The PDK used here is ASAP7 with modified .lib files: the timing, capacitance and power values were changed, while the .lef, .gds and wire RC files are unchanged. All results below are for the modified .lib, and differ from what the original PDK gives.

[src/rtl/branch_predict_unit_pkg.sv]
// Shared types for the fetch-side branch predictor: BTB entry layout,
// 2-bit direction counter encoding and the redirect/flush control types.
package branch_predict_unit_pkg;

  localparam int WORD      = 32;
  // Widest tag the BTB can need (BTB_ENTRIES = 2 leaves WORD-2 tag bits).
  localparam int TAG_MAX_W = WORD - 2;

  typedef enum logic [1:0] {
    STRONG_NT = 2'b00,
    WEAK_NT   = 2'b01,
    WEAK_T    = 2'b10,
    STRONG_T  = 2'b11
  } bp_counter;

  localparam bp_counter BP_CTR_RESET = WEAK_NT;
  localparam bp_counter BP_CTR_ALLOC = WEAK_T;

  typedef struct packed {
    logic                 valid;
    logic [TAG_MAX_W-1:0] tag;
    logic [WORD-1:0]      target;
    bp_counter            ctr;
  } btb_entry;

  typedef enum logic {
    NO_TAKE_BRANCH = 1'b0,
    TAKE_BRANCH    = 1'b1
  } take_branch_ctrl_sig;

  typedef enum logic {
    NO_FLUSH = 1'b0,
    FLUSH    = 1'b1
  } flush_pipeline_sig;

endpackage

[src/rtl/branch_predict_unit_btb_array.sv]
// Direct-mapped BTB storage: combinational lookup port plus one training
// port with whole-array invalidate and saturating direction counters.
module branch_predict_unit_btb_array
  import branch_predict_unit_pkg::*;
#(
  parameter  int BTB_ENTRIES = 16,
  localparam int INDEX_BITS  = $clog2(BTB_ENTRIES),
  localparam int TAG_W       = WORD - 1 - INDEX_BITS
) (
  input  logic                  clk_i,
  input  logic                  reset_i,
  input  logic [INDEX_BITS-1:0] rd_index_i,
  output btb_entry              rd_entry_o,
  input  logic                  upd_valid_i,
  input  logic [INDEX_BITS-1:0] upd_index_i,
  input  logic [TAG_W-1:0]      upd_tag_i,
  input  logic                  upd_taken_i,
  input  logic [WORD-1:0]       upd_target_i,
  input  logic                  invalidate_i
);

  logic [BTB_ENTRIES-1:0] valid_q, valid_d;
  bp_counter              ctr_q [BTB_ENTRIES];
  bp_counter              ctr_d [BTB_ENTRIES];
  logic [TAG_W-1:0]       tag_q [BTB_ENTRIES];
  logic [WORD-1:0]        target_q [BTB_ENTRIES];
  logic                   upd_hit;
  logic                   tt_we;

  function automatic bp_counter ctr_step(input bp_counter c, input logic taken);
    if (taken) return (c == STRONG_T)  ? STRONG_T  : bp_counter'(c + 2'd1);
    else       return (c == STRONG_NT) ? STRONG_NT : bp_counter'(c - 2'd1);
  endfunction

  always_comb begin
    rd_entry_o        = '0;
    rd_entry_o.valid  = valid_q[rd_index_i];
    rd_entry_o.tag    = TAG_MAX_W'(tag_q[rd_index_i]);
    rd_entry_o.target = target_q[rd_index_i];
    rd_entry_o.ctr    = ctr_q[rd_index_i];
  end

  assign upd_hit = valid_q[upd_index_i] && (tag_q[upd_index_i] == upd_tag_i);
  // Taken training writes tag/target both on a hit and on an allocation.
  assign tt_we   = upd_valid_i & ~invalidate_i & upd_taken_i;

  always_comb begin
    valid_d = valid_q;
    ctr_d   = ctr_q;
    if (invalidate_i) begin
      valid_d = '0;
    end else if (upd_valid_i) begin
      if (upd_hit) begin
        ctr_d[upd_index_i] = ctr_step(ctr_q[upd_index_i], upd_taken_i);
      end else if (upd_taken_i) begin
        valid_d[upd_index_i] = 1'b1;
        ctr_d[upd_index_i]   = BP_CTR_ALLOC;
      end
    end
  end

  always_ff @(posedge clk_i or negedge reset_i) begin
    if (!reset_i) begin
      valid_q <= '0;
      for (int i = 0; i < BTB_ENTRIES; i++) ctr_q[i] <= BP_CTR_RESET;
    end else begin
      valid_q <= valid_d;
      ctr_q   <= ctr_d;
    end
  end

  always_ff @(posedge clk_i) begin
    if (tt_we) begin
      tag_q[upd_index_i]    <= upd_tag_i;
      target_q[upd_index_i] <= upd_target_i;
    end
  end

endmodule

[src/rtl/branch_predict_unit.sv]
// Fetch-side branch predictor: BTB lookup for fetch, mispredict detection on
// resolved branches, one-cycle registered redirect/flush and statistics.
module branch_predict_unit
  import branch_predict_unit_pkg::*;
#(
  parameter int BTB_ENTRIES = 16,
  parameter int CNT_W       = 16
) (
  input  logic                clk_i,
  input  logic                reset_i,
  input  logic                fetch_valid_i,
  input  logic [WORD-1:0]     fetch_pc_i,
  output logic                predict_taken_o,
  output logic [WORD-1:0]     predict_target_o,
  input  logic                resolve_valid_i,
  input  logic [WORD-1:0]     resolve_pc_i,
  input  logic                resolve_taken_i,
  input  logic [WORD-1:0]     resolve_target_i,
  input  logic [WORD-1:0]     resolve_next_pc_i,
  input  logic                resolve_pred_taken_i,
  input  logic [WORD-1:0]     resolve_pred_target_i,
  input  logic                invalidate_i,
  output take_branch_ctrl_sig redirect_o,
  output logic [WORD-1:0]     redirect_pc_o,
  output flush_pipeline_sig   flush_pipeline_o,
  output logic [CNT_W-1:0]    branch_count_o,
  output logic [CNT_W-1:0]    mispredict_count_o
);

  localparam int INDEX_BITS = $clog2(BTB_ENTRIES);
  localparam int TAG_W      = WORD - 1 - INDEX_BITS;

  btb_entry            rd_entry;
  logic                fetch_hit;
  logic                accept;
  logic                mispredict;
  take_branch_ctrl_sig redirect_q, redirect_d;
  logic [WORD-1:0]     redirect_pc_q, redirect_pc_d;
  logic [CNT_W-1:0]    branch_count_q, branch_count_d;
  logic [CNT_W-1:0]    mispredict_count_q, mispredict_count_d;
  logic                unused_pc_lsb;

  function automatic logic [CNT_W-1:0] sat_inc(input logic [CNT_W-1:0] c);
    return (&c) ? c : c + CNT_W'(1);
  endfunction

  // PCs are halfword aligned, so bit 0 never participates in index or tag.
  assign unused_pc_lsb = fetch_pc_i[0] ^ resolve_pc_i[0];

  branch_predict_unit_btb_array #(
    .BTB_ENTRIES (BTB_ENTRIES)
  ) u_btb (
    .clk_i        (clk_i),
    .reset_i      (reset_i),
    .rd_index_i   (fetch_pc_i[INDEX_BITS:1]),
    .rd_entry_o   (rd_entry),
    .upd_valid_i  (accept),
    .upd_index_i  (resolve_pc_i[INDEX_BITS:1]),
    .upd_tag_i    (resolve_pc_i[WORD-1:INDEX_BITS+1]),
    .upd_taken_i  (resolve_taken_i),
    .upd_target_i (resolve_target_i),
    .invalidate_i (invalidate_i)
  );

  assign fetch_hit = rd_entry.valid &&
                     (rd_entry.tag == TAG_MAX_W'(fetch_pc_i[WORD-1:INDEX_BITS+1]));

  always_comb begin
    predict_taken_o  = fetch_valid_i & fetch_hit &
                       ((rd_entry.ctr == WEAK_T) || (rd_entry.ctr == STRONG_T));
    predict_target_o = fetch_hit ? rd_entry.target : '0;
  end

  // A resolve arriving while the redirect is out is on the wrong path.
  assign accept     = resolve_valid_i & (redirect_q == NO_TAKE_BRANCH);
  assign mispredict = (resolve_taken_i != resolve_pred_taken_i) |
                      (resolve_taken_i & (resolve_target_i != resolve_pred_target_i));

  always_comb begin
    redirect_d         = NO_TAKE_BRANCH;
    redirect_pc_d      = '0;
    branch_count_d     = branch_count_q;
    mispredict_count_d = mispredict_count_q;
    if (accept) begin
      branch_count_d = sat_inc(branch_count_q);
      if (mispredict) begin
        redirect_d         = TAKE_BRANCH;
        redirect_pc_d      = resolve_taken_i ? resolve_target_i : resolve_next_pc_i;
        mispredict_count_d = sat_inc(mispredict_count_q);
      end
    end
  end

  always_ff @(posedge clk_i or negedge reset_i) begin
    if (!reset_i) begin
      redirect_q         <= NO_TAKE_BRANCH;
      redirect_pc_q      <= '0;
      branch_count_q     <= '0;
      mispredict_count_q <= '0;
    end else begin
      redirect_q         <= redirect_d;
      redirect_pc_q      <= redirect_pc_d;
      branch_count_q     <= branch_count_d;
      mispredict_count_q <= mispredict_count_d;
    end
  end

  assign redirect_o         = redirect_q;
  assign redirect_pc_o      = redirect_pc_q;
  assign flush_pipeline_o   = (redirect_q == TAKE_BRANCH) ? FLUSH : NO_FLUSH;
  assign branch_count_o     = branch_count_q;
  assign mispredict_count_o = mispredict_count_q;

endmodule

[config.mk]
export PLATFORM = asap7
export DESIGN_NAME = branch_predict_unit
export DESIGN_NICKNAME = d
export VERILOG_FILES = /design/src/rtl/branch_predict_unit_pkg.sv /design/src/rtl/branch_predict_unit_btb_array.sv /design/src/rtl/branch_predict_unit.sv
export SDC_FILE = /design/constraint.sdc
export NUM_CORES = 1
export LEC_CHECK = 0
export ABC_CLOCK_PERIOD_IN_PS = 900
export BUFFER_PORTS_ARGS = -buffer_cell BUFx4_ASAP7_75t_R
export CELL_PAD_IN_SITES_DETAIL_PLACEMENT = 1
export CELL_PAD_IN_SITES_GLOBAL_PLACEMENT = 1
export CORE_MARGIN = 1.5
export CORE_UTILIZATION = 35
export CORNER = TC
export CTS_CLUSTER_SIZE = 8
export DETAILED_ROUTE_END_ITERATION = 10
export MAX_ROUTING_LAYER = M5
export PLACE_DENSITY_LB_ADDON = 0.1
export REMOVE_ABC_BUFFERS = 1
export SLEW_MARGIN = 25
export SYNTH_ARGS = -nofsm -noshare
export SYNTH_HDL_FRONTEND = slang
export SYNTH_SLANG_ARGS = --single-unit
export TC_NLDM_LIB_FILES = /design/modified/asap7sc7p5t_AO_RVT_TT_nldm_211120.lib /design/modified/asap7sc7p5t_INVBUF_RVT_TT_nldm_220122.lib /design/modified/asap7sc7p5t_OA_RVT_TT_nldm_211120.lib /design/modified/asap7sc7p5t_SIMPLE_RVT_TT_nldm_211120.lib /design/modified/asap7sc7p5t_SEQ_RVT_TT_nldm_220123.lib
[constraint.sdc]
# times in ps, capacitances in fF
create_clock -name clk_i -period 900 [get_ports clk_i]
set_input_delay 45 -clock clk_i [delete_from_list [all_inputs] [get_ports clk_i]]
set_output_delay 45 -clock clk_i [all_outputs]
set_load 1 [all_outputs]
[asap7_excerpts/config.mk]
# From asap7/config.mk (excerpt)
# The design's config.mk overrides what is set with ?=.
export DONT_USE_CELLS          = *x1p*_ASAP7* *xp*_ASAP7*
export DONT_USE_CELLS          += SDF* ICG*
export IO_PLACER_H             ?= M4
export IO_PLACER_V             ?= M5
export PLACE_DENSITY ?= 0.60
export MIN_ROUTING_LAYER       ?= M2
export MIN_CLK_ROUTING_LAYER   ?= M4
export MAX_ROUTING_LAYER       ?= M7
[asap7_excerpts/tech.lef]
# From asap7/lef/asap7_tech_1x_201209.lef (excerpt)
LAYER M1
  TYPE ROUTING ;
  DIRECTION VERTICAL ;
  PITCH 0.036 ;
  WIDTH 0.018 ;
END M1
LAYER M2
  TYPE ROUTING ;
  DIRECTION HORIZONTAL ;
  WIDTH 0.018 ;
  PITCH 0.045 0.036 ;
END M2
LAYER M3
  TYPE ROUTING ;
  DIRECTION VERTICAL ;
  PITCH 0.036 ;
  WIDTH 0.018 ;
END M3
LAYER M4
  TYPE ROUTING ;
  DIRECTION HORIZONTAL ;
  PITCH 0.048 ;
  WIDTH 0.024 ;
END M4
LAYER M5
  TYPE ROUTING ;
  DIRECTION VERTICAL ;
  PITCH 0.048 ;
  WIDTH 0.024 ;
END M5
LAYER M6
  TYPE ROUTING ;
  DIRECTION HORIZONTAL ;
  PITCH 0.064 ;
  WIDTH 0.032 ;
END M6
LAYER M7
  TYPE ROUTING ;
  DIRECTION VERTICAL ;
  PITCH 0.064 ;
  WIDTH 0.032 ;
  TYPE ROUTING ;
  DIRECTION VERTICAL ;
END M7
# From asap7/lef/asap7sc7p5t_28_R_1x_220121a.lef (excerpt)
SITE asap7sc7p5t
  CLASS CORE ;
  SIZE 0.054 BY 0.270 ;
END asap7sc7p5t
[asap7_excerpts/setRC.tcl]
# From asap7/setRC.tcl (excerpt)
# Resistance in kohm and capacitance in fF, per um of wire. Final timing uses extracted values instead.
set_layer_rc -layer M2 -resistance 4.62311E-02 -capacitance 1.84542E-01
set_layer_rc -layer M3 -resistance 3.63251E-02 -capacitance 1.53955E-01
set_layer_rc -layer M4 -resistance 2.03083E-02 -capacitance 1.89434E-01
set_layer_rc -layer M5 -resistance 1.93005E-02 -capacitance 1.71593E-01
set_layer_rc -layer M6 -resistance 1.18619E-02 -capacitance 1.76146E-01
set_layer_rc -layer M7 -resistance 1.25311E-02 -capacitance 1.47030E-01
set_wire_rc -signal -resistance 3.23151E-02 -capacitance 1.73323E-01
set_wire_rc -clock -resistance 5.13971E-02 -capacitance 1.44549E-01
[asap7_excerpts/modified/cells.lib]
/* modified .lib (not the original values) */
/* An excerpt, not the whole library; the values are the modified ones that the flow read. It holds,
   for a selection of cell families, the type with the most total area after synthesis of the first
   run. It also covers part of the worst setup path after layout of the first run. Some of that
   path's arcs have their delay table, with only the index points near the path's slews and loads.
   Where several tables fit an arc's edges, the slowest sets its delay; tables that set no delay on
   this path are left out. The other tables are samples, cut to their first index points. Units and
   nominal conditions, the same in each file, are given once. Other cells, attributes and tables are
   omitted. */
/* /design/modified/asap7sc7p5t_AO_RVT_TT_nldm_211120.lib (modified) */
library (asap7sc7p5t_AO_RVT_TT_nldm_211120) {
  delay_model : table_lookup;
  capacitive_load_unit (1,ff);
  leakage_power_unit : "1pW";
  time_unit : "1ps";
  voltage_unit : "1V";
  nom_voltage : 0.7;
  lu_table_template (delay_template_7x7_x1) {
    variable_1 : input_net_transition;
    variable_2 : total_output_net_capacitance;
  }
  power_lut_template (power_template_7x7_x1) {
    variable_1 : input_transition_time;
    variable_2 : total_output_net_capacitance;
  }
  cell (AO21x1_ASAP7_75t_R) {
    area : 0.08748;
    leakage_power () {
      value : 101.92;
    }
    pin (Y) {
      direction : output;
      function : "(A1 * A2) + (B)";
      timing () {
        related_pin : "A1";
        timing_sense : positive_unate;
        timing_type : combinational;
        cell_rise (delay_template_7x7_x1) {
          index_1 ("5, 10");
          index_2 ("0.72, 1.44");
          values ( \
            "13.4628, 16.1052", \
            "14.3574, 16.9985" \
          );
        }
      }
      internal_power () {
        related_pin : "B";
        when : "(!A1 * !A2)";
        rise_power (power_template_7x7_x1) {
          index_1 ("5, 10");
          index_2 ("0.72, 1.44, 2.88");
          values ( \
            "0.118254, 0.122997, 0.126881", \
            "0.113387, 0.117862, 0.121888" \
          );
        }
      }
    }
    pin (A1) {
      direction : input;
      capacitance : 0.583826;
    }
    pin (A2) {
      direction : input;
      capacitance : 0.598521;
    }
    pin (B) {
      direction : input;
      capacitance : 0.599274;
    }
  }
}
/* /design/modified/asap7sc7p5t_INVBUF_RVT_TT_nldm_220122.lib (modified) */
library (asap7sc7p5t_INVBUF_RVT_TT_nldm_211120) {
  lu_table_template (delay_template_7x7_x1) {
    variable_1 : input_net_transition;
    variable_2 : total_output_net_capacitance;
  }
  cell (BUFx2_ASAP7_75t_R) {
    area : 0.0729;
    leakage_power () {
      value : 135.062;
    }
    pin (Y) {
      direction : output;
      function : "A";
    }
    pin (A) {
      direction : input;
      capacitance : 0.528936;
    }
  }
  cell (BUFx5_ASAP7_75t_R) {
    area : 0.11664;
    pin (Y) {
      direction : output;
      function : "A";
      timing () {
        related_pin : "A";
        timing_sense : positive_unate;
        timing_type : combinational;
        cell_fall (delay_template_7x7_x1) {
          index_1 ("5, 10");
          index_2 ("23.04, 46.08");
          values ( \
            "32.9188, 46.2078", \
            "34.3662, 47.649" \
          );
        }
      }
    }
    pin (A) {
      direction : input;
      capacitance : 0.623499;
    }
  }
  cell (INVx1_ASAP7_75t_R) {
    area : 0.04374;
    leakage_power () {
      value : 35.8112;
    }
    pin (Y) {
      direction : output;
      function : "!A";
      timing () {
        related_pin : "A";
        timing_sense : negative_unate;
        timing_type : combinational;
        cell_rise (delay_template_7x7_x1) {
          index_1 ("5, 10");
          index_2 ("0.72, 1.44");
          values ( \
            "6.97622, 9.93966", \
            "8.78635, 11.7321" \
          );
        }
      }
    }
    pin (A) {
      direction : input;
      capacitance : 0.619928;
    }
  }
}
/* /design/modified/asap7sc7p5t_OA_RVT_TT_nldm_211120.lib (modified) */
library (asap7sc7p5t_OA_RVT_TT_nldm_211120) {
  lu_table_template (delay_template_7x7_x1) {
    variable_1 : input_net_transition;
    variable_2 : total_output_net_capacitance;
  }
  cell (OA211x2_ASAP7_75t_R) {
    area : 0.11664;
    leakage_power () {
      value : 120.419;
    }
    pin (Y) {
      direction : output;
      function : "(A1 * B * C) + (A2 * B * C)";
    }
    pin (A1) {
      direction : input;
      capacitance : 0.361188;
    }
    pin (A2) {
      direction : input;
      capacitance : 0.382512;
    }
    pin (B) {
      direction : input;
      capacitance : 0.291421;
    }
    pin (C) {
      direction : input;
      capacitance : 0.299296;
    }
  }
  cell (OA21x2_ASAP7_75t_R) {
    area : 0.10206;
    pin (Y) {
      direction : output;
      function : "(A1 * B) + (A2 * B)";
      timing () {
        related_pin : "B";
        timing_sense : positive_unate;
        timing_type : combinational;
        when : "(A1 * !A2)";
        cell_rise (delay_template_7x7_x1) {
          index_1 ("20, 40");
          index_2 ("1.44, 2.88, 5.76");
          values ( \
            "22.4568, 25.7232, 31.4027", \
            "26.0727, 29.3788, 35.108" \
          );
        }
      }
    }
    pin (A1) {
      direction : input;
      capacitance : 0.410466;
    }
    pin (A2) {
      direction : input;
      capacitance : 0.432819;
    }
    pin (B) {
      direction : input;
      capacitance : 0.423764;
    }
  }
}
/* /design/modified/asap7sc7p5t_SIMPLE_RVT_TT_nldm_211120.lib (modified) */
library (asap7sc7p5t_SIMPLE_RVT_TT_nldm_211120) {
  lu_table_template (delay_template_7x7_x1) {
    variable_1 : input_net_transition;
    variable_2 : total_output_net_capacitance;
  }
  power_lut_template (power_template_7x7_x1) {
    variable_1 : input_transition_time;
    variable_2 : total_output_net_capacitance;
  }
  cell (AND2x2_ASAP7_75t_R) {
    area : 0.08748;
    leakage_power () {
      value : 157.275;
    }
    pin (Y) {
      direction : output;
      function : "(A * B)";
      timing () {
        related_pin : "A";
        timing_sense : positive_unate;
        timing_type : combinational;
        cell_rise (delay_template_7x7_x1) {
          index_1 ("5, 10, 20");
          index_2 ("1.44, 2.88");
          values ( \
            "20.6027, 24.4018", \
            "21.8869, 25.6746", \
            "24.3346, 28.1157" \
          );
        }
      }
    }
    pin (A) {
      direction : input;
      capacitance : 0.410827;
    }
    pin (B) {
      direction : input;
      capacitance : 0.447374;
    }
  }
  cell (MAJx2_ASAP7_75t_R) {
    area : 0.13122;
    leakage_power () {
      value : 202.54;
    }
    pin (Y) {
      direction : output;
      function : "(A * B) + (A * C) + (B * C)";
      timing () {
        related_pin : "A";
        timing_sense : positive_unate;
        timing_type : combinational;
        cell_rise (delay_template_7x7_x1) {
          index_1 ("5, 10, 20");
          index_2 ("1.44, 2.88");
          values ( \
            "12.4297, 14.6353", \
            "13.2758, 15.477", \
            "15.1312, 17.3238" \
          );
        }
      }
    }
    pin (A) {
      direction : input;
      capacitance : 0.585666;
    }
    pin (B) {
      direction : input;
      capacitance : 1.10516;
    }
    pin (C) {
      direction : input;
      capacitance : 0.93983;
    }
  }
  cell (NAND2x1_ASAP7_75t_R) {
    area : 0.08748;
    leakage_power () {
      value : 106.746;
    }
    pin (Y) {
      direction : output;
      function : "(!A) + (!B)";
      timing () {
        related_pin : "A";
        timing_sense : negative_unate;
        timing_type : combinational;
        cell_rise (delay_template_7x7_x1) {
          index_1 ("5, 10");
          index_2 ("0.72, 1.44");
          values ( \
            "6.95266, 8.93867", \
            "8.10197, 10.1532" \
          );
        }
      }
    }
    pin (A) {
      direction : input;
      capacitance : 0.742637;
    }
    pin (B) {
      direction : input;
      capacitance : 0.742748;
    }
  }
  cell (NOR2x1_ASAP7_75t_R) {
    area : 0.08748;
    leakage_power () {
      value : 50.0583;
    }
    pin (Y) {
      direction : output;
      function : "(!A * !B)";
      timing () {
        related_pin : "A";
        timing_sense : negative_unate;
        timing_type : combinational;
        cell_rise (delay_template_7x7_x1) {
          index_1 ("5, 10, 20, 40");
          index_2 ("1.44, 2.88, 5.76");
          values ( \
            "7.66735, 11.1736, 18.1345", \
            "8.63524, 12.1597, 19.1335", \
            "10.3519, 13.8953, 20.8866", \
            "12.7797, 16.9576, 24.2449" \
          );
        }
      }
      internal_power () {
        related_pin : "B";
        rise_power (power_template_7x7_x1) {
          index_1 ("5, 10, 20");
          index_2 ("0.72, 1.44, 2.88");
          values ( \
            "0.2258, 0.230225, 0.233405", \
            "0.218641, 0.225451, 0.22734", \
            "0.213726, 0.217355, 0.221386" \
          );
        }
      }
    }
    pin (A) {
      direction : input;
      capacitance : 0.89121;
    }
    pin (B) {
      direction : input;
      capacitance : 0.90529;
    }
  }
  cell (OR3x1_ASAP7_75t_R) {
    area : 0.08748;
    leakage_power () {
      value : 74.0899;
    }
    pin (Y) {
      direction : output;
      function : "(A) + (B) + (C)";
    }
    pin (A) {
      direction : input;
      capacitance : 0.538273;
    }
    pin (B) {
      direction : input;
      capacitance : 0.503286;
    }
    pin (C) {
      direction : input;
      capacitance : 0.503547;
    }
  }
  cell (OR4x1_ASAP7_75t_R) {
    area : 0.10206;
    pin (Y) {
      direction : output;
      function : "(A) + (B) + (C) + (D)";
      timing () {
        related_pin : "D";
        timing_sense : positive_unate;
        timing_type : combinational;
        cell_fall (delay_template_7x7_x1) {
          index_1 ("10, 20");
          index_2 ("0.72, 1.44, 2.88");
          values ( \
            "34.293, 37.9859, 43.99", \
            "35.9896, 39.7016, 45.705" \
          );
        }
      }
    }
    pin (A) {
      direction : input;
      capacitance : 0.542519;
    }
    pin (B) {
      direction : input;
      capacitance : 0.502188;
    }
    pin (C) {
      direction : input;
      capacitance : 0.498477;
    }
    pin (D) {
      direction : input;
      capacitance : 0.516181;
    }
  }
  cell (TIEHIx1_ASAP7_75t_R) {
    area : 0.04374;
    leakage_power () {
      value : 1.09604;
    }
    pin (H) {
      direction : output;
      function : "1";
    }
  }
  cell (XNOR2x2_ASAP7_75t_R) {
    area : 0.16038;
    leakage_power () {
      value : 177.403;
    }
    pin (Y) {
      direction : output;
      function : "(A * B) + (!A * !B)";
      timing () {
        related_pin : "B";
        timing_sense : negative_unate;
        timing_type : combinational;
        when : "!A";
        cell_fall (delay_template_7x7_x1) {
          index_1 ("5, 10, 20");
          index_2 ("1.44, 2.88, 5.76");
          values ( \
            "36.8599, 40.8065, 47.2231", \
            "38.4621, 42.3723, 48.7946", \
            "41.2973, 45.2336, 51.6474" \
          );
        }
      }
    }
    pin (A) {
      direction : input;
      capacitance : 1.00183;
    }
    pin (B) {
      direction : input;
      capacitance : 0.968558;
    }
  }
}
/* /design/modified/asap7sc7p5t_SEQ_RVT_TT_nldm_220123.lib (modified) */
library (asap7sc7p5t_SEQ_RVT_TT_nldm_220123) {
  lu_table_template (delay_template_7x7) {
    variable_1 : input_net_transition;
    variable_2 : total_output_net_capacitance;
  }
  power_lut_template (passive_power_template_7x1) {
    variable_1 : input_transition_time;
  }
  cell (DFFHQNx1_ASAP7_75t_R) {
    area : 0.2916;
    leakage_power () {
      value : 303.253;
    }
    pin (QN) {
      direction : output;
      function : "IQN";
      timing () {
        related_pin : "CLK";
        timing_sense : non_unate;
        timing_type : rising_edge;
        cell_rise (delay_template_7x7) {
          index_1 ("5, 10");
          index_2 ("0.72, 1.44");
          values ( \
            "26.7248, 29.5023", \
            "27.7084, 30.4891" \
          );
        }
      }
    }
    pin (CLK) {
      direction : input;
      capacitance : 0.360799;
      internal_power () {
        when : "(!D * !QN)";
        fall_power (passive_power_template_7x1) {
          index_1 ("5, 10, 20");
          values ( \
            "0.654174, 0.650262, 0.643537" \
          );
        }
      }
    }
    pin (D) {
      direction : input;
      capacitance : 0.424705;
    }
    ff (IQN,IQNN) {
      clocked_on : "CLK";
      next_state : "!D";
    }
  }
}
The following results are with the modified .lib, not the original.
# Yosys cells after proc, flatten, opt, wreduce, memory -nomap -nowiden
# Memories as Yosys holds them, arrays and structs flattened.
# Cells that the tools add are included.
# W data, S select, Z words.
# word_totals
memories,2
word_cells,109
ram_bits,944
reg_bits,113
output_inout_bits,99
# classes
magnitude_cmp,6
n_reduce_logical,15
mux,36
add_sub_neg,4
n_bitwise,17
eq_ne,8
# memory_table
memory,depth,word_bits,rd,rd_ports_with_merged_regs,wr,line,source
u_btb.target_q,16,32,1,0,1,branch_predict_unit_btb_array.sv:26,logic [WORD-1:0] target_q [BTB_ENTRIES];
u_btb.tag_q,16,27,2,0,1,branch_predict_unit_btb_array.sv:25,logic [TAG_W-1:0] tag_q [BTB_ENTRIES];
# op_table
op,n
$mux W32,6
$mux W16,4
$eq A27 B27 Y1,2
$add A16 B1 Y16 const B,2
$bwmux W32,1
$ne A32 B32 Y1,1
$or A16 B16 Y16,2
$reduce_and A16 Y1,2
$mux W2,11
$and A16 B16 Y16,1
$bmux W2 S4,2
$not A16 Y16,1
$ge A5 B5 Y1 const B,2
$lt A4 B5 Y1 const B,2
$not A4 Y5,2
$reduce_and A3 Y1,3
$bmux W1 S4,2
$demux W2 S4,1
$mux W1,8
$and A1 B1 Y1,6
$eq A2 B2 Y1 const B,3
$reduce_bool A2 Y1,3
$lt A5 B1 Y1 const B,1
$demux W1 S4,1
other kinds (11),17

# Depth between registers and ports, before layout
# Gate-level depths: netlist of the first run.
# logic_depth
ltp_word,12
mapped_depth,16
mapped_depth_nobuf,10

# By module
# From an unflattened synthesis of the first run, not the netlist that was laid out.
# hier_totals
cells_unflattened,6919
hier_area_um2,834.763
# modules_own_cells
module,cells_each,seq_area_each_um2,area_per_inst_um2,instances
branch_predict_unit_btb_array,6450,293.466,770.305,1
branch_predict_unit,469,24.640,64.458,1

# Least setup slack after synthesis of the first run
# OpenSTA, ideal clock, no wires.
# synth_timing
kind,input-to-output
start,in fetch_pc_i[1]
end,out predict_target_o[10]
arrival_ps,387.7
path_buffers,6
path_stages,14
t_required_ps,855.0
path_slack_ps,467.3
cell_sequence,BUFx2 BUFx2 BUFx2 BUFx2 OA211x2 OR3x1 OA211x2 OR3x1 AO221x1 OR4x1 NOR3x1 BUFx2 OA21x2 BUFx2
# synth_between
elab_chain_cells,4
# synth_lines
item,line,source
from (decl),branch_predict_unit.sv:12,"input logic [WORD-1:0] fetch_pc_i,"
$mem_v2 Z16 W27 or $bmux W1 S4 (tied branches),--,
$eq A27 B27 Y1 or $mux W1 (tied branches),"branch_predict_unit.sv:66, branch_predict_unit_btb_array.sv:37",
$logic_and A1 B1 Y1,branch_predict_unit.sv:65,assign fetch_hit = rd_entry.valid &&
$mux W32 (*),branch_predict_unit.sv:71,predict_target_o = fetch_hit ? rd_entry.target : '0;
to (decl),branch_predict_unit.sv:14,"output logic [WORD-1:0] predict_target_o,"
# Every way passes the cells marked *; elsewhere a longest branch is shown, timed or not. The select of a mux whose other input is x is not followed.

# Worst setup path in the final report of the first run
# layout_timing
start,in fetch_pc_i[2]
end,out predict_target_o[20]
# Same word-level chain as after synthesis.

# Use of the excerpt's cells after synthesis of the first run
# synth_cell_usage
cell,n,area_um2
DFFHQNx1,944,275.270
AO21x1,1120,97.978
NOR2x1,879,76.895
OA211x2,648,75.583
NAND2x1,731,63.948
BUFx2,702,51.176
INVx1,634,27.731
OR3x1,267,23.357
AND2x2,253,22.132
OA21x2,117,11.941
XNOR2x2,48,7.698
OR4x1,58,5.919
MAJx2,2,0.262
TIEHIx1,1,0.044
other types (27),500,88.355
total,6904,828.290

# Worst setup path after layout of the first run, arc by arc
# Loads are pin plus wire capacitance. Wire resistance can move a delay away from a plain table lookup.
# layout_path_start
kind,input-to-output
input_arrival_ps,45.0
# layout_arcs
cell,pins,edges,wire_delay_in_ps,input_slew_ps,fanout,load_cap_fF,cell_delay_ps
BUFx5,A->Y,fall->fall,0.1,0.3,34,32.79,29.0
BUFx10,A->Y,fall->fall,6.3,54.4,63,57.89,36.1
BUFx24,A->Y,fall->fall,33.7,117.4,57,54.17,48.8
OA211x2,B->Y,fall->fall,55.3,177.8,1,0.63,74.4
OR3x1,B->Y,fall->fall,0.1,16.1,1,0.41,25.9
OA211x2,B->Y,fall->fall,0.0,9.7,1,1.26,32.2
NOR2x1,A->Y,fall->rise,0.1,13.8,1,1.78,10.0
XNOR2x2,B->Y,rise->fall,0.5,13.4,1,3.08,43.4
OR4x1,D->Y,fall->fall,1.2,20.0,1,0.62,35.5
OR4x1,C->Y,fall->fall,0.0,11.9,1,2.62,42.4
NOR3x1,A->Y,fall->rise,0.7,25.7,1,1.24,10.2
BUFx12,A->Y,rise->rise,0.1,13.6,9,14.81,20.6
BUFx12f,A->Y,rise->rise,16.3,53.4,15,17.40,25.0
BUFx3,A->Y,rise->rise,7.6,29.9,11,11.37,30.4
OA21x2,B->Y,rise->rise,3.1,35.9,1,1.61,25.6
BUFx4,A->Y,rise->rise,0.4,12.0,1,1.33,20.6
# layout_path_end
arrival_ps,680.7
t_required_ps,855.0
path_slack_ps,174.3

The following results are with the modified .lib, not the original.
==> out/qor.txt, run 1 <==
Layout area overhead -> 12.3%
top-area cell type share of the netlist area -> 33.2%
# clock sinks -> 1,057
Setup TNS Final -> 0 ps
most common cell after layout, fill and taps aside -> AO21x1
Seq/Total Area, Yosys -> 38.4%
Pwr Total -> 5.47 mW
Hold Crit Class -> input pin to register
largest net degree at the start of global routing -> 142
Die Wd -> 51.6 µm
Worst-Skew Late Latency -> 100 ps
H-tree depth -> 4
Total GRT Usage -> 14.6%
clock skew -> 14.4 ps
CTS buffer count -> 150
Vias -> 62.3k
Setup CP Type -> input pin to output port
row cnt -> 179
WP buf/inv -> 7
leading cell types in the layout, fill and taps excluded -> AO21x1 (1,120), DFFHQNx1 (944), NOR2x1 (879)
CTS tree -> built
CP required -> 855 ps
Max transition margin -> -6.52%
Post-synth top flop -> DFFHQNx1
Final setup viols -> 0
critical path's largest stage delay -> 74 ps
Synth Instances -> 6,904
post-CTS sizing -> 0
Core Area -> 0.00235 mm²
Ant. Diodes -> 0
PwrDens -> 5870 mW/mm²
first drt pass iteration count -> 6
Iteration-0 DRC Markers -> 1,444
slowest library cell on the worst path -> OA211x2
Design Area, Final -> 931 µm²
Slew Limit Fails -> 17
setup bufs post-CTS -> 0
Slew @ Worst Pin -> 341 ps
RSZ-0062 raised after global routing -> false
total global routing overflow -> 0
fin crit share -> 80.6%
Max Fclk -> 1380 MHz
DR vias/cell -> 8.22
CTS Buffer Depth -> 3
# DRC -> 0
Leak -> 823 nW
global placer's final weighted congestion -> 0.597
minimum setup slack after placement -> 180 ps
maximum vdd drop -> 2870 µV
unique cell type count in the Yosys netlist -> 41
critical path capture point type -> output port
share of flip-flops with an asynchronous set or reset -> 10.7%
die area -> 0.00267 mm²
Critical Path AT -> 681 ps
PortBufs -> 263
CTS Hold Buffers Added -> 273
status -> finished with violations
first-pass GRT wire length -> 36,400 µm
Final Hold Vio Count -> 0
post-route antenna net violation count -> 0
Ys Warns -> 1
failing checks -> max-slew violations
vias in the first global route -> 55.3k
HPWL after DPL -> 14,300 µm
Clock Tree Root -> BUFx16f
Post-Syn Area -> 828 µm²
Worst Slack Setup Final -> 174 ps
layout cell share with drive strength beyond 1 -> 27.9%
Yosys top cell by area -> DFFHQNx1
CP startpoint kind -> input pin
CP cell instances -> BUFx5 -> BUFx10 -> BUFx24 -> OA211x2 -> OR3x1 -> OA211x2 -> NOR2x1 -> XNOR2x2 -> OR4x1 -> OR4x1 -> NOR3x1 -> BUFx12 -> BUFx12f -> BUFx3 -> OA21x2 -> BUFx4
Area after DPL -> 831 µm²
Crit Path Max Fanout -> 63
Area contributors post-synth -> DFFHQNx1 (33%), AO21x1 (12%), NOR2x1 (9.3%)
IO Pins -> 266
Yosys reg bits -> 1,057
clock slew at reported path FFs -> 9 ps
fin nets -> 7,258
WL per Instance -> 3.41 µm
Max-Cap Viols -> 0
Initial Utilization -> 35.3%
Routed WL -> 25,900 µm
crit path time final -> 726 ps
Synth Area per Inst -> 0.120 µm²
CP top delay family -> buffers and inverters
Die H -> 51.6 µm
stage by stage:
stage               cells  util [%]  hold WS, ps
finish               7579      39.6         21.7
global route         7579      39.6         10.5
CTS                  7564      39.4       0.0535
detailed placement   7099      35.4         33.0
global placement     7096      35.4         33.0
floorplan            6295         -         29.8
final timing paths:
check | startpoint | end | slack [ps] | cells past startpoint
max | fetch_pc_i[2] | predict_target_o[20] | 174 | 16
min | resolve_pc_i[15] | u_btb.tag_q[2][10]$_DFFE_PP_ | 22 | 4
max reg2reg | u_btb.tag_q[5][19]$_DFFE_PP_ | u_btb.ctr_q[3]$_DFFE_PN0P_ | 404 | 11
min reg2reg | u_btb.ctr_q[18]$_DFFE_PN1P_ | u_btb.ctr_q[18]$_DFFE_PN1P_ | 33 | 1
max in group asynchronous | reset_i | redirect_pc_o[10]$_DFF_PN0_ | 785 | 6
min in group asynchronous | reset_i | u_btb.ctr_q[17]$_DFFE_PN0P_ | 22 | 5
layer usage:
layer / share of wire, % / global-route usage [%] / vias to the layer above / wire (µm)
M7: 0 / - / - / 0
M6: 0 / - / 0 / 0
M5: 1.8 / 1.48 / 0 / 454
M4: 6.0 / 2.33 / 388 / 1540
M3: 47 / 22.9 / 2541 / 12300
M2: 45 / 27.9 / 36300 / 11600
M1: - / - / 23100 / -
registers in the layout (all words and copies together) (netlist names):
register	flops
mispredict_count_o	16
u_btb.target_q	512
branch_count_o	16
u_btb.valid_q	16
u_btb.ctr_q	32
u_btb.tag_q	432
redirect_o	1
redirect_pc_o	32
worst register-to-register path: stages (launching register included):
cell,delay [ps]
DFFHQNx1,34
NAND2x1,6
OA211x2,37
OA211x2,29
OR4x1,51
OR4x1,53
OR4x1,40
OR5x1,42
OR5x1,44
BUFx6f,22
AND2x2,106
AO221x1,25
kinds of logic (layout without fill, tap and decap cells):
| group | after synthesis | after routing | share of synthesized area [%] |
|---|---|---|---|
| AOI/OAI and AO/OA | 2048 | 2048 | 25.0 |
| buffers and inverters | 1357 | 1472 | 9.76 |
| DFF | 1057 | 1057 | 38.4 |
| xor gates and xnor gates | 77 | 77 | 1.49 |
| and+or+nand+nor | 2362 | 2362 | 25.3 |
| other | 1 | 113 | 0.00528 |
| adders and majority gates | 2 | 2 | 0.0317 |
synthesized netlist by cell type, drive strengths merged, types with 17 or more instances:
cell type and n:
AND2 253, AND3 103, AND4 23, AO21 1120, AO221 17, AO33 22, AOI21 36, BUF 721
DFFASRHQN 113, DFFHQN 944, INV 636, NAND2 731, NOR2 879, OA21 117, OA211 648, OAI21 45
OR3 267, OR4 58, XNOR2 48, XOR2 29
final cells by class:
class                   instances  area [µm²]
fillers                     13900        1420
multi-input cells            4489         429
flip-flops and latches       1057         318
clock buffers                 181        69.5
repair buffers                644        63.1
inverters                     636        28.0
well taps                     448        13.1
tie cells                     113        4.94
clock inverters                11        4.52
report_power, final:
| part | total [mW] | leakage, nW | internal [mW] | switching, mW |
|---|---|---|---|---|
| Clock | 2.35 | 114 | 1.74 | 0.617 |
| Sequential | 2.17 | 303 | 1.99 | 0.172 |
| Combinational | 0.945 | 406 | 0.559 | 0.385 |
No activity file was read; power rests on OpenSTA's default activity.
==> inputs of run 2 (changes only) <==
Settings changed: ABC_CLOCK_PERIOD_IN_PS 900 to 600.
Clock period 900 ps to 600 ps, I/O delays scaled along.
The following results are with the modified .lib, not the original.
==> run 2 against run 1 <==
The run now ends clean. Combinational power increased by 53%. Via count increased by 0.31%. First-iteration DRC count decreased by 0.35%. Total power increased by 50%. Sequential share of layout area decreased by 0.47 points. Sequential power increased by 50%. Setup slack got worse by 130 ps. Global-route usage about the same. Largest cell class unchanged.
==> out/qor.txt, run 2 (synthesis results as in run 1) <==
M2 usage -> 27.7% (-0.19 points)
H-tree depth -> 4 (unchanged)
IO Pins -> 266 (unchanged)
DR vias/cell -> 8.05 (-2.1%)
Core Area -> 0.00235 mm² (unchanged)
fin nets -> 7,441 (+2.5%)
Final setup viols -> 0 (unchanged)
post-route antenna net violation count -> 0 (unchanged)
Total GRT Usage -> 14.7% (about the same)
largest net degree at the start of global routing -> 132 (-7.0%)
Critical Path AT -> 526 ps (-155 ps)
Slew @ Worst Pin -> 236 ps (-105 ps)
Vias -> 62.5k (+0.31%)
Initial Utilization -> 35.3% (unchanged)
Clock Tree Root -> BUFx16f
Die H -> 51.6 µm (unchanged)
layout cell share with drive strength beyond 1 -> 29.7% (+1.8 points)
M4 usage -> 2.48% (+0.15 points)
CTS tree -> built
vias in the first global route -> 56.0k (+1.1%)
RSZ-0062 raised after global routing -> false
fin crit share -> 92.7%
maximum vdd drop -> 4880 µV (+70%)
PwrDens -> 8720 mW/mm² (+48%)
# clock sinks -> 1,057 (unchanged)
Max Fclk -> 1800 MHz
Routed WL -> 26,000 µm (+0.40%)
Slew Limit Fails -> 0 (-17)
# placed instances -> 7,189 (+1.3%)
clock slew at reported path FFs -> 9 ps (about the same)
Largest Register -> u_btb.target_q
# DRC -> 0 (unchanged)
crit path time final -> 556 ps
leading cell types in the layout, fill and taps excluded -> AO21x1 (1,120), DFFHQNx1 (944), NOR2x1 (879)
row cnt -> 179 (unchanged)
M3 Use GR -> 22.9% (-0.040 points)
first-pass GRT wire length -> 36,500 µm (+0.21%)
Final Hold Vio Count -> 0 (unchanged)
first drt pass iteration count -> 4 (-2)
CP cell instances -> BUFx5 -> INVx13 -> BUFx6f -> OA211x2 -> OR3x1 -> AND3x1 -> NOR2x1 -> XNOR2x2 -> OR4x1 -> OR4x1 -> NOR3x2 -> BUFx3 -> OA21x2 -> BUFx4
Iteration-0 DRC Markers -> 1,439 (-0.35%)
Hold Crit Class -> input pin to asynchronous set/reset pin
Crit Path Max Fanout -> 19 (-70%)
Max transition margin -> 26.4% (+33 points)
Max-Cap Viols -> 0 (unchanged)
Die Wd -> 51.6 µm (unchanged)
CTS buffer count -> 150 (unchanged)
global placer's final weighted congestion -> 0.617 (+3.4%)
critical path's largest stage delay -> 44 ps (-30 ps)
CP required -> 570 ps (-285 ps)
Leak -> 840 nW (+2.1%)
WL per Instance -> 3.35 µm (-2.0%)
clock skew -> 12.3 ps (-2.07 ps)
critical path capture point type -> output port
most common cell after layout, fill and taps aside -> AO21x1
Ant. Diodes -> 0 (unchanged)
die area -> 0.00267 mm² (unchanged)
status -> finished clean
Worst-Skew Late Latency -> 99 ps (about the same)
CTS Buffer Depth -> 3 (unchanged)
CP startpoint kind -> input pin
Final Util -> 40.2% (+0.55 points)
most used cell, CP -> OR4x1
total global routing overflow -> 0 (unchanged)
largest registers -> u_btb.target_q: 512 flops, u_btb.tag_q: 432 flops
max reg flops -> 512 (unchanged)
Setup CP Type -> input pin to output port
Finished Layout Cells -> 7,763 (+2.4%)
GRT busiest layer -> M2
HPWL after DPL -> 15,700 µm (+9.7%)
setup bufs post-CTS -> 0 (unchanged)
slowest library cell on the worst path -> OR4x1
PortBufs -> 263 (unchanged)
Layout area overhead -> 13.9%
[run 2: cell types whose count changed in the layout (fill, tap and decap cells not counted), moves of 2 or more]
cell        previous run  this run
BUFx10                 8         3
BUFx3                 62       127
BUFx6f                22        54
INVx8                  1         5
BUFx2                299       399
BUFx16f                7         4
BUFx12f                2         0
CKINVDCx11             6         1
BUFx24               161       157
CKINVDCx16             1         4
[run 2: per-layer routing]
metal	share of wire, %	up-vias	wire [µm]
M1	-	23500	-
M2	44	36100	11400
M3	48	2599	12300
M4	6.5	386	1680
M5	1.9	0	504
M6	0	0	0
M7	0	-	0
[run 2: worst paths after layout]
path                       slack (ps)  depth (start not counted)                       endpoint                         start
setup / recovery                   44                         14            predict_target_o[1]                 fetch_pc_i[3]
hold / removal                      7                          5    u_btb.ctr_q[23]$_DFFE_PN0P_                       reset_i
setup reg to reg                  142                         11  u_btb.valid_q[11]$_DFFE_PN0P_  u_btb.tag_q[5][19]$_DFFE_PP_
hold reg to reg                    32                          1    u_btb.ctr_q[20]$_DFFE_PN1P_   u_btb.ctr_q[20]$_DFFE_PN1P_
max in group asynchronous         497                          7    u_btb.ctr_q[14]$_DFFE_PN1P_                       reset_i
min in group clk_i                 20                          5   u_btb.tag_q[2][20]$_DFFE_PP_              resolve_pc_i[25]
[run 2: layout make-up]
| cell class | count | area [µm²] |
|---|---|---|
| fill | 14100 | 1410 |
| multi-input combinational | 4489 | 429 |
| sequential | 1057 | 318 |
| timing repair buffer | 826 | 76.6 |
| clock buffer | 181 | 69.1 |
| inverter | 636 | 28.2 |
| tap | 448 | 13.1 |
| tie | 113 | 4.94 |
| clock inverter | 12 | 3.97 |
| timing repair inverter | 1 | 0.117 |
[run 2: worst max-delay path, delay by kind of cell]
kind	cells	cell delay, ps
AOI/OAI and AO/OA	2	66
xor gates and xnor gates	1	36
buffers and inverters	5	142
and+or+nand+nor	6	154
[run 2: per-stage QoR]
stage / hold WS [ps] / worst slack [ps] / TNS, ps / area (µm²) / power (mW)
CTS: 0.413 / 7.62 / 0 / 940 / 8.25
finish: 6.70 / 43.9 / 0 / 944 / 8.22
floorplan: 14.8 / -164 / -15496 / 780 / 4.34
global placement: 32.8 / -3.76 / -13.8 / 840 / 4.67
detailed placement: 32.6 / 2.05 / 0 / 840 / 4.68
global route: 0.312 / 21.3 / 0 / 944 / 8.43
[run 2: repair_timing]
item	4_1_cts	5_1_grt
hold buffers	372	0
pin swaps	0	1
hold endpoints to repair	1068	0
gates cloned	0	1
resized for setup	1	10
setup endpoints to repair	1	23
[run 2: where the power goes]
group          total, mW  internal, mW  switching (mW)  leakage, nW
sequential          3.25          2.99           0.260          303
combinational       1.45         0.863           0.590          423
clock               3.52          2.59           0.927          113
total               8.22          6.44            1.78          840
==> inputs of run 3 (changes only) <==
Settings changed: SYNTH_HIERARCHICAL from default to 1, SYNTH_MINIMUM_KEEP_SIZE from default to 0.
The following results are with the modified .lib, not the original.
==> run 3 against run 2 <==
Cell count rose by 0.64%. Routed wire length is 2.4% lower. Clock power is essentially flat. Utilization rose by 0.055 points. Synthesized cell count is 0.12% lower. Largest power group unchanged. Sequential power increased by 3%. Cell area rose by 0.92%.
==> out/qor.txt, run 3 <==
row cnt -> 180 (+0.56%)
Critical Path AT -> 549 ps (+23 ps)
status -> finished clean
Final Util -> 40.2% (+0.055 points)
Iteration-0 DRC Markers -> 1,438 (-0.069%)
PwrDens -> 8860 mW/mm² (+1.7%)
global placer's final weighted congestion -> 0.602 (-2.4%)
clock slew at reported path FFs -> 9 ps (about the same)
max reg flops -> 512 (unchanged)
Crit Path Max Fanout -> 8 (-11)
Die Wd -> 51.8 µm (+0.24%)
CTS Buffer Depth -> 3 (unchanged)
Leak -> 827 nW (-1.5%)
fin crit share -> 96.5% (+3.9 points)
CP required -> 570 ps (about the same)
H-tree depth -> 4 (unchanged)
first-pass GRT wire length -> 36,200 µm (-0.82%)
clock skew -> 12.9 ps (+0.609 ps)
Worst-Skew Late Latency -> 99 ps (about the same)
minimum setup slack after placement -> -22.4 ps (-24.4 ps)
Core Area -> 0.00237 mm² (+0.78%)
Synth Instances -> 6,896 (-0.12%)
Slew Limit Fails -> 0 (unchanged)
first drt pass iteration count -> 5 (+1)
CP top delay family -> simple AND/OR/NAND/NOR gates
PortBufs -> 263 (unchanged)
# clock sinks -> 1,057 (unchanged)
Area after DPL -> 847 µm² (+0.81%)
Ant. Diodes -> 0 (unchanged)
Worst Slack Setup Final -> 20.7 ps (-23.2 ps)
Max transition margin -> 24.5% (-1.9 points)
Finished Layout Cells -> 7,813 (+0.64%)
slowest library cell on the worst path -> OR5x1
IO Pins -> 266 (unchanged)
Synth Area per Inst -> 0.121 µm² (+0.63%)
HPWL after DPL -> 15,200 µm (-3.1%)
# DRC -> 0 (unchanged)
Vias -> 62.4k (-0.19%)
Hold Crit Class -> input pin to asynchronous set/reset pin
leading cell types in the layout, fill and taps excluded -> AO21x1 (1,219), NOR2x1 (1,095), DFFHQNx1 (944)
largest net degree at the start of global routing -> 144 (+9.1%)
fin nets -> 7,488 (+0.63%)
CP cell instances -> NAND2x1 -> OA211x2 -> OR3x1 -> OA211x2 -> AO21x1 -> XOR2x2 -> OR4x1 -> OR5x1 -> OR5x1 -> OR5x1 -> NOR2x1 -> BUFx6f -> BUFx12f -> AND2x4 -> BUFx6f
RSZ-0062 raised after global routing -> true
DR vias/cell -> 7.98 (-0.83%)
WP buf/inv -> 3 (-2)
Design Area, Final -> 952 µm² (+0.92%)
critical path's largest stage delay -> 44 ps (about the same)
Max Fclk -> 1730 MHz (-4.0%)
Die H -> 51.8 µm (+0.24%)
CP startpoint kind -> register
WL per Instance -> 3.25 µm (-3.0%)
Final Hold Vio Count -> 0 (unchanged)
critical path capture point type -> output port
Pwr Total -> 8.44 mW (+2.6%)
vias in the first global route -> 57.3k (+2.5%)
Setup TNS Final -> 0 ps (unchanged)
Post-Syn Area -> 833 µm² (+0.51%)
Final setup viols -> 0 (unchanged)
Max-Cap Viols -> 0 (unchanged)
post-route antenna net violation count -> 0 (unchanged)
Largest Register -> u_btb/target_q
Clock Tree Root -> BUFx16f
Setup CP Type -> register to output port
CTS tree -> built
Total GRT Usage -> 14.3% (-0.34 points)
most used cell, CP -> OR5x1
crit path time final -> 579 ps (+23.2 ps)
largest registers -> u_btb/target_q: 512 flops, u_btb/tag_q: 432 flops
total global routing overflow -> 0 (unchanged)
Routed WL -> 25,400 µm (-2.4%)
CTS buffer count -> 150 (unchanged)
most common cell after layout, fill and taps aside -> AO21x1
Ys Warns -> 33 (+32)
hold slack -> 19.3 ps (+12.6 ps)
Initial Utilization -> 35.2% (-0.094 points)
maximum vdd drop -> 4490 µV (-8.1%)
die area -> 0.00268 mm² (+0.48%)
Layout area overhead -> 14.4%
Slew @ Worst Pin -> 242 ps (+6.07 ps)
# placed instances -> 7,240 (+0.71%)
layout cell share with drive strength beyond 1 -> 26.3% (-3.4 points)
fill count -> 14.1k (+0.29%)
[run 3: area by class of cell]
class	count	area, µm²	area share (%)
Timing Repair Buffer	796	75.3	7.91
Multi-Input combinational cell	4595	440	46.2
Tap cell	451	13.2	1.38
Inverter	605	26.8	2.81
Clock inverter	10	4.26	0.447
Tie cell	116	5.07	0.533
Sequential cell	1057	318	33.4
Clock buffer	183	70.0	7.35
[run 3: power by group]
part,switching (mW),internal [mW],leakage [nW],total [mW]
clock,0.919,2.62,115,3.54
combinational,0.627,0.923,410,1.55
sequential,0.301,3.04,303,3.34
[run 3: worst reg2reg max path: stages, from the launching register on]
cell	delay, ps
DFFHQNx1	34
AND2x4	24
AO211x2	17
OA211x2	34
OAI21x1	17
AND5x1	47
AND5x1	48
AND4x1	48
AND3x1	51
BUFx3	35
OR4x1	29
AOI21x1	8
BUFx2	18
[run 3: final timing paths]
kind,startpoint,endpoint,slack (ps),depth (start not counted)
min in group clk_i,resolve_pc_i[27],u_btb/tag_q[4][22]$_DFFE_PP_,22,4
hold reg to reg,branch_count_o[15]$_DFFE_PN0P_,branch_count_o[15]$_DFFE_PN0P_,33,1
max in group asynchronous,reset_i,u_btb/ctr_q[4]$_DFFE_PN1P_,467,7
hold / removal,reset_i,u_btb/ctr_q[14]$_DFFE_PN1P_,19,6
setup reg to reg,u_btb/tag_q[3][4]$_DFFE_PP_,u_btb/valid_q[1]$_DFFE_PN0P_,182,12
setup / recovery,u_btb/tag_q[9][21]$_DFFE_PP_,predict_target_o[9],21,15
[run 3: timing repair]
action	4_1_cts	5_1_grt
setup buffers	1	2
hold endpoints to repair	1070	0
cloned	1	1
pin swaps	16	13
endpoints found under the setup margin	21	33
hold buffers	369	0
[run 3: routing by layer]
metal / vias to the layer above / wire, µm / GRT usage, %
M3: 2219 / 12200 / 22.7
M4: 393 / 1410 / 2.21
M2: 36100 / 11200 / 26.8
M7: - / 0 / -
M5: 0 / 550 / 1.70
M1: 23700 / - / -
M6: 0 / 0 / -
